<file path="src/rtl/relm_fifo_mc_pkg.sv">
// Shared constants for the multi-channel ReLM FIFO I/O bridge.
package relm_fifo_mc_pkg;

  localparam logic [1:0] CMD_POP   = 2'd0;
  localparam logic [1:0] CMD_PEEK  = 2'd1;
  localparam logic [1:0] CMD_LEVEL = 2'd2;
  localparam logic [1:0] CMD_FLUSH = 2'd3;

  // Strobe (push/pop request) and retry flag share the bit just above the data word.
  function automatic int unsigned flag_bit(input int unsigned wd);
    return wd;
  endfunction

endpackage

</file>
<file path="src/rtl/relm_fifo_mc_if.sv">
// Push/pop port bus between the ReLM ring and the multi-channel FIFO bridge.
interface relm_fifo_mc_if #(
  parameter int unsigned NCH = 4,
  parameter int unsigned WD  = 32
);
  logic [NCH*(WD+1)-1:0] push_d;
  logic [NCH-1:0]        push_retry;
  logic [NCH*(WD+1)-1:0] pop_d;
  logic [NCH*(WD+1)-1:0] pop_q;
  logic [NCH-1:0]        wm_out;

  modport master (output push_d, output pop_d, input push_retry, input pop_q, input wm_out);
  modport slave  (input push_d, input pop_d, output push_retry, output pop_q, output wm_out);
endinterface

</file>
<file path="src/rtl/relm_fifo_mc_ch.sv">
// One show-ahead FIFO channel: pointers, count, flags, RAM and pop command decode.
// Watermark output is built only when RELM_FIFO_MC_WMARK_EN is defined.
module relm_fifo_mc_ch
  import relm_fifo_mc_pkg::*;
#(
  parameter int unsigned WAD = 4,
  parameter int unsigned WD  = 32,
  parameter int unsigned WM  = 12
) (
  input  logic          clk_i,
  input  logic          rst_n_i,
  input  logic          push_valid_i,
  input  logic [WD-1:0] push_data_i,
  output logic          push_retry_o,
  input  logic          pop_req_i,
  input  logic [1:0]    pop_cmd_i,
  output logic [WD:0]   pop_q_o,
  output logic          wm_o
);
  localparam int unsigned Depth = 2 ** WAD;
  typedef logic [WAD:0] ptr_t;
  localparam ptr_t One = ptr_t'(1);

  ptr_t rp_q, rp_d, wp_q, wp_d, cnt_q, cnt_d;
  logic empty_q, empty_d, full_q, full_d;
  logic pop_do, flush_do, push_do;
  logic [WD-1:0] mem_q [Depth];
  logic [WD-1:0] rdata_q, rdata_d;

  always_comb begin
    pop_do       = rst_n_i & pop_req_i & (pop_cmd_i == CMD_POP) & ~empty_q;
    flush_do     = rst_n_i & pop_req_i & (pop_cmd_i == CMD_FLUSH);
    push_retry_o = (full_q & ~pop_do) | flush_do | ~rst_n_i;
    push_do      = push_valid_i & ~push_retry_o;
    rp_d  = rp_q;
    wp_d  = wp_q;
    cnt_d = cnt_q;
    if (flush_do) begin
      rp_d  = wp_q;
      cnt_d = '0;
    end else begin
      if (pop_do)  rp_d = rp_q + One;
      if (push_do) wp_d = wp_q + One;
      case ({push_do, pop_do})
        2'b10:   cnt_d = cnt_q + One;
        2'b01:   cnt_d = cnt_q - One;
        default: cnt_d = cnt_q;
      endcase
    end
    // A fresh word into an empty channel needs one extra cycle to reach the RAM output.
    empty_d = (cnt_d == '0) | (cnt_q == '0);
    full_d  = (cnt_d == ptr_t'(Depth));
    // Write-through keeps the prefetched head correct when popping onto the slot being written.
    rdata_d = (push_do && (wp_q[WAD-1:0] == rp_d[WAD-1:0])) ? push_data_i
                                                             : mem_q[rp_d[WAD-1:0]];
  end

  always_ff @(posedge clk_i) begin
    if (!rst_n_i) begin
      rp_q    <= '0;
      wp_q    <= '0;
      cnt_q   <= '0;
      empty_q <= 1'b1;
      full_q  <= 1'b0;
    end else begin
      rp_q    <= rp_d;
      wp_q    <= wp_d;
      cnt_q   <= cnt_d;
      empty_q <= empty_d;
      full_q  <= full_d;
    end
  end

  always_ff @(posedge clk_i) begin
    if (push_do) mem_q[wp_q[WAD-1:0]] <= push_data_i;
    rdata_q <= rdata_d;
  end

  always_comb begin
    pop_q_o = '0;
    if (!rst_n_i) begin
      pop_q_o = {1'b1, {WD{1'b0}}};
    end else if (pop_req_i) begin
      case (pop_cmd_i)
        CMD_POP, CMD_PEEK: pop_q_o = empty_q ? {1'b1, {WD{1'b0}}} : {1'b0, rdata_q};
        default:           pop_q_o = {1'b0, WD'(cnt_q)};
      endcase
    end
  end

`ifdef RELM_FIFO_MC_WMARK_EN
  logic wm_q, wm_d;

  always_comb wm_d = (32'(cnt_d) >= WM);

  always_ff @(posedge clk_i) begin
    if (!rst_n_i) wm_q <= 1'b0;
    else          wm_q <= wm_d;
  end

  assign wm_o = wm_q & rst_n_i;
`else
  // Constant 0; WM is referenced only so both builds share one parameter list.
  assign wm_o = 1'b0 && (WM != 0);
`endif

endmodule

</file>
<file path="src/rtl/relm_fifo_mc_io.sv">
// Multi-channel FIFO I/O bridge: slices the ring push/pop buses onto NCH independent channels.
// Optional per-channel watermark output enabled by RELM_FIFO_MC_WMARK_EN.
module relm_fifo_mc_io
  import relm_fifo_mc_pkg::*;
#(
  parameter int unsigned NCH = 4,
  parameter int unsigned WAD = 4,
  parameter int unsigned WD  = 32,
  parameter int unsigned WM  = 12
) (
  input logic            clk,
  input logic            rst_n_in,
  relm_fifo_mc_if.slave  bus
);
  localparam int unsigned W = WD + 1;

  for (genvar c = 0; c < NCH; c++) begin : g_ch
    // Pop payload only carries the command in its low two bits.
    logic [WD-3:0] unused_pop_d;
    assign unused_pop_d = bus.pop_d[c*W+2 +: WD-2];

    relm_fifo_mc_ch #(
      .WAD (WAD),
      .WD  (WD),
      .WM  (WM)
    ) u_ch (
      .clk_i        (clk),
      .rst_n_i      (rst_n_in),
      .push_valid_i (bus.push_d[c*W + flag_bit(WD)]),
      .push_data_i  (bus.push_d[c*W +: WD]),
      .push_retry_o (bus.push_retry[c]),
      .pop_req_i    (bus.pop_d[c*W + flag_bit(WD)]),
      .pop_cmd_i    (bus.pop_d[c*W +: 2]),
      .pop_q_o      (bus.pop_q[c*W +: W]),
      .wm_o         (bus.wm_out[c])
    );
  end

endmodule

</file>
<file path="src/flat_wrapper.sv">
// flat-port wrapper written by rule: the top's interface ports become plain ports
module relm_fifo_mc_io_flat import relm_fifo_mc_pkg::*;
#(
  parameter int unsigned NCH = 4,
  parameter int unsigned WAD = 4,
  parameter int unsigned WD  = 32,
  parameter int unsigned WM  = 12
)
  (clk, rst_n_in, bus_push_d, bus_pop_d, bus_push_retry, bus_pop_q, bus_wm_out);
  relm_fifo_mc_if #(.NCH(NCH), .WD(WD)) bus_i ();
  input logic clk;
  input logic rst_n_in;
  input wire logic [$bits(bus_i.push_d)-1:0] bus_push_d;
  input wire logic [$bits(bus_i.pop_d)-1:0] bus_pop_d;
  output wire logic [$bits(bus_i.push_retry)-1:0] bus_push_retry;
  output wire logic [$bits(bus_i.pop_q)-1:0] bus_pop_q;
  output wire logic [$bits(bus_i.wm_out)-1:0] bus_wm_out;
  assign bus_i.push_d = bus_push_d;
  assign bus_i.pop_d = bus_pop_d;
  assign bus_push_retry = bus_i.push_retry;
  assign bus_pop_q = bus_i.pop_q;
  assign bus_wm_out = bus_i.wm_out;
  relm_fifo_mc_io #(.NCH(NCH), .WAD(WAD), .WD(WD), .WM(WM)) u_core (.clk(clk), .rst_n_in(rst_n_in), .bus(bus_i));
endmodule
</file>
<file path="config.mk">
export PLATFORM = ihp-sg13g2
export DESIGN_NAME = relm_fifo_mc_io_flat
export DESIGN_NICKNAME = d
export VERILOG_FILES = /design/src/rtl/relm_fifo_mc_pkg.sv /design/src/rtl/relm_fifo_mc_if.sv /design/src/rtl/relm_fifo_mc_ch.sv /design/src/rtl/relm_fifo_mc_io.sv /design/src/flat_wrapper.sv
export SDC_FILE = /design/constraint.sdc
export NUM_CORES = 2
export LEC_CHECK = 0
export BUFFER_PORTS_ARGS = -buffer_cell sg13g2_buf_2
export CAP_MARGIN = 20
export CORE_ASPECT_RATIO = 1.4
export CORE_UTILIZATION = 47
export CTS_CLUSTER_DIAMETER = 200
export CTS_CLUSTER_SIZE = 7
export DETAILED_ROUTE_END_ITERATION = 8
export PLACE_DENSITY = 0.66
export SYNTH_ARGS = -nofsm -noshare
export SYNTH_HDL_FRONTEND = slang
export SYNTH_SLANG_ARGS = --single-unit
export TNS_END_PERCENT = 50
</file>
<file path="constraint.sdc">
create_clock -name clk -period 4.8 [get_ports clk]
set_clock_uncertainty 0.15 [all_clocks]
set_input_delay 0.24 -clock clk [delete_from_list [all_inputs] [get_ports clk]]
set_output_delay 0.24 -clock clk [all_outputs]
set_load 0.01 [all_outputs]
</file>
==> results.toml <==
[status]
status = "complete, no violations"

[power_and_ir_drop]
leakage_nw = 12200
ir_drop_uv = 2840
p_per_area_mw_per_mm2 = 216

[setup_path]
critPathMaxStageDelay_ps = 960
r2r.worst_path.cells = 7
cp_common_cell = "buf_1"
reg2reg_slack_ps = 1760
cp-end-kind = "flop"
r2r-end = "u_core.g_ch[1].u_ch.mem_q[8][8]"
crit_chain = "dlygate4sd3_1 > buf_2 > inv_4 > buf_1 > a21oi_1 > nand4_1 > buf_1 > nor4_1 > buf_1 > mux2_1"
cp.required_ps = 4950
slowest_stage = "nor4_1"
worstReg2RegStart = "u_core.g_ch[1].u_ch.empty_q"
crit_start = "rst_n_in"
cp-endpoint = "u_core.g_ch[1].u_ch.mem_q[8][8]"
path_class = "in2reg"
worst-path-buf-inv = 6
cp.depth = 10
cpLargestDelayFamily = "buffers and inverters"
critical_path_arrival_ps = 3450
crit_fanout = 8
startpoint_type = "primary input"

[timing]
drv_fanout = 0
period_share_pct = 68.6
finalSetupTns_ps = 0
final_hold_viol_count = 0
slew_violations = 0
grt_setup_unrepaired = "false"
tightestPinTransition_ps = 1220
hold_slack_ps = 163
timing.fmax_mhz = 304
post-route-min-period_ps = 3290
setup_viol = 0
relSlewSlack_pct = 51.5

[global_routing]
grt_overflow = 0
grt_max_degree = 9
antenna_found_initial = 2
first_global_vias = 61400
grt_pass1_wl_mm = 493
grt_usage_pct = 9.69

[floorplan]
std_cell_rows = 194
dieArea_sq_mm = 0.432
fp.dieW_um = 560
initial_core_util_pct = 47.2
num_io_pins = 406
die_y_um = 770
core_area_sq_mm = 0.385
num_tap_cells = 0

[finish]
layout-drive-gt1-share_pct = 8.05
area_delta_synth_final_pct = 18.6
layout.nets = 9381
mostFrequentLayoutCells = "2124 x dfrbpq_1, 2124 x tiehi, 2055 x mux2_1"

[synthesis]
synth_area_leaders = "dfrbpq_1 57%, mux2_1 21%, mux4_1 13%, buf_8 2.3%, buf_1 1.7%"
ys_ff_latch = 2124
synth_top_cell_by_area = "dfrbpq_1"
synth_warnings = 1
yosysUniqueCellTypes = 39
avgSynthCellArea_sq_um = 29.3
seq_area_frac_synth_pct = 57.3
synthFlopType = "dfrbpq_1"
synth_area_sq_mm = 0.182
synth_cells = 6194
synth_top_area_share_pct = 57.3

[clocking]
clock-sinks = 2124
clockBufferDepth = 4
postCtsSetupRepairBufs = 0
clk_pin_slew_ps = 20
cts_tree = "built"
cts_resized = 0
clk_latency_ps = 430
root_buffer = "buf_16"
cts-buffers-inserted = 377
h-tree-depth = 6

[placement]
gp_congestion = 0.493
portBuffers = 281
dp_hpwl_mm = 241

[drt]
wl_metal3_mm = 139
viasPerCell = 6.03
wl_metal2_mm = 191
drt-total-wl_mm = 331
drt_iter0_markers = 2005
wl_metal4_mm = 2.16
dr.pass1.iters = 4
antenna_left = 0
wl_per_cell_um = 36.3
route.detailed.drc = 0
vias = 55100

[job]
cap_violations = 0

[min_path]
hold_start = "u_core.g_ch[3].u_ch.mem_q[6][27]"
hold_class = "reg2reg"
==> layout make-up <==
class | count | area [sq um]
tie | 2128 | 15400
antenna | 3 | 16.3
fill | 18600 | 169000
sequential | 2124 | 104000
timing repair buffer | 1215 | 10800
multi-input combinational | 3233 | 66900
inverter | 36 | 201
clock buffer | 393 | 17800
clock inverter | 1 | 10.9
==> power by group <==
group          total, W  switching [W]  internal (W)
logic           0.00287        0.00113       0.00175
registers        0.0261       0.000444        0.0256
clock network    0.0176        0.00569        0.0119
==> kinds of logic (layout without fill, tap and decap cells) <==
| group | after synthesis | count (layout) | synth area share [%] |
|---|---|---|---|
| other cells | 2 | 2131 | 0.00800 |
| simple gates | 413 | 413 | 2.11 |
| mux | 2695 | 2695 | 34.0 |
| xor+xnor | 38 | 38 | 0.304 |
| buf+inv | 835 | 1645 | 5.80 |
| flops | 2124 | 2124 | 57.3 |
| compound gates | 87 | 87 | 0.482 |
==> state kept, by name, indices dropped and copies added (netlist names), named ones only <==
name / flops
u_core.g_ch.u_ch.cnt_q: 20
u_core.g_ch.u_ch.empty_q: 4
u_core.g_ch.u_ch.full_q: 4
u_core.g_ch.u_ch.mem_q: 2048
u_core.g_ch.u_ch.rp_q: 16
u_core.g_ch.u_ch.wp_q: 16
==> worst reg2reg max path, stage by stage, from the launching register on <==
cell      delay, ps
dfrbpq_1        190
nand2b_2        110
o21ai_1         110
nand4_1         440
buf_1           220
nor4_1          960
buf_1           490
mux2_1          240
==> cells in the mapped netlist, types with 2 or more instances <==
cell / number
or2_1: 13
nor2_1: 61
a21o_1: 7
a21oi_1: 28
buf_1: 435
a22oi_1: 25
mux2_1: 2055
buf_8: 178
or3_1: 9
nand4_1: 12
nor2_2: 19
and3_1: 6
a21oi_2: 3
nand2_1: 45
nand2b_2: 2
o21ai_1: 24
dfrbpq_1: 2124
and2_1: 134
xor2_1: 18
nand2b_1: 23
buf_16: 25
nor3_2: 7
or4_1: 3
xnor2_1: 20
nor2b_1: 5
nor4_2: 2
nand3b_1: 12
mux4_1: 640
nor3_1: 16
buf_2: 92
inv_1: 35
nor4_1: 6
nand3_1: 34
nand2_2: 3
buf_4: 69
==> metal layers <==
layer / up-vias / global-route usage, % / part of all wire [%]
Metal4: 2 / 0.0284 / 0.65
Metal2: 25900 / 24.7 / 57
Metal3: 327 / 14.8 / 42
Metal1: 28800 / - / -
Metal5: - / 0.0126 / 0.033
==> worst min path at each step <==
stage	end	cells past startpoint
floorplan	u_core.g_ch[1].u_ch.mem_q[14][10]	1
global placement	u_core.g_ch[3].u_ch.mem_q[6][4]	1
detailed placement	u_core.g_ch[1].u_ch.mem_q[4][21]	1
CTS	u_core.g_ch[2].u_ch.cnt_q[3]	7
global route	u_core.g_ch[1].u_ch.mem_q[15][29]	3
finish	u_core.g_ch[3].u_ch.mem_q[6][27]	1
==> timing repair <==
action / 4_1_cts / 5_1_grt
endpoints found under the hold margin: 1473 / 0
hold buffers: 154 / 0
endpoints found under the setup margin: 0 / 0
==> stage by stage <==
step           cell area [sq um]  setup WS (ps)  total power, W  utilization (%)  cells
3_5_place_dp              195000           1340          0.0290             50.7   8582
2_1_floorplan             197000           3170          0.0283                -   8320
5_1_grt                   215000           1310          0.0476             55.9   9130
3_3_place_gp              195000           1390          0.0289             50.7   8582
6_report                  215000           1510          0.0465             56.0   9133
4_1_cts                   215000           1410          0.0466             55.9   9130
No activity file was read; power rests on OpenSTA's default activity.
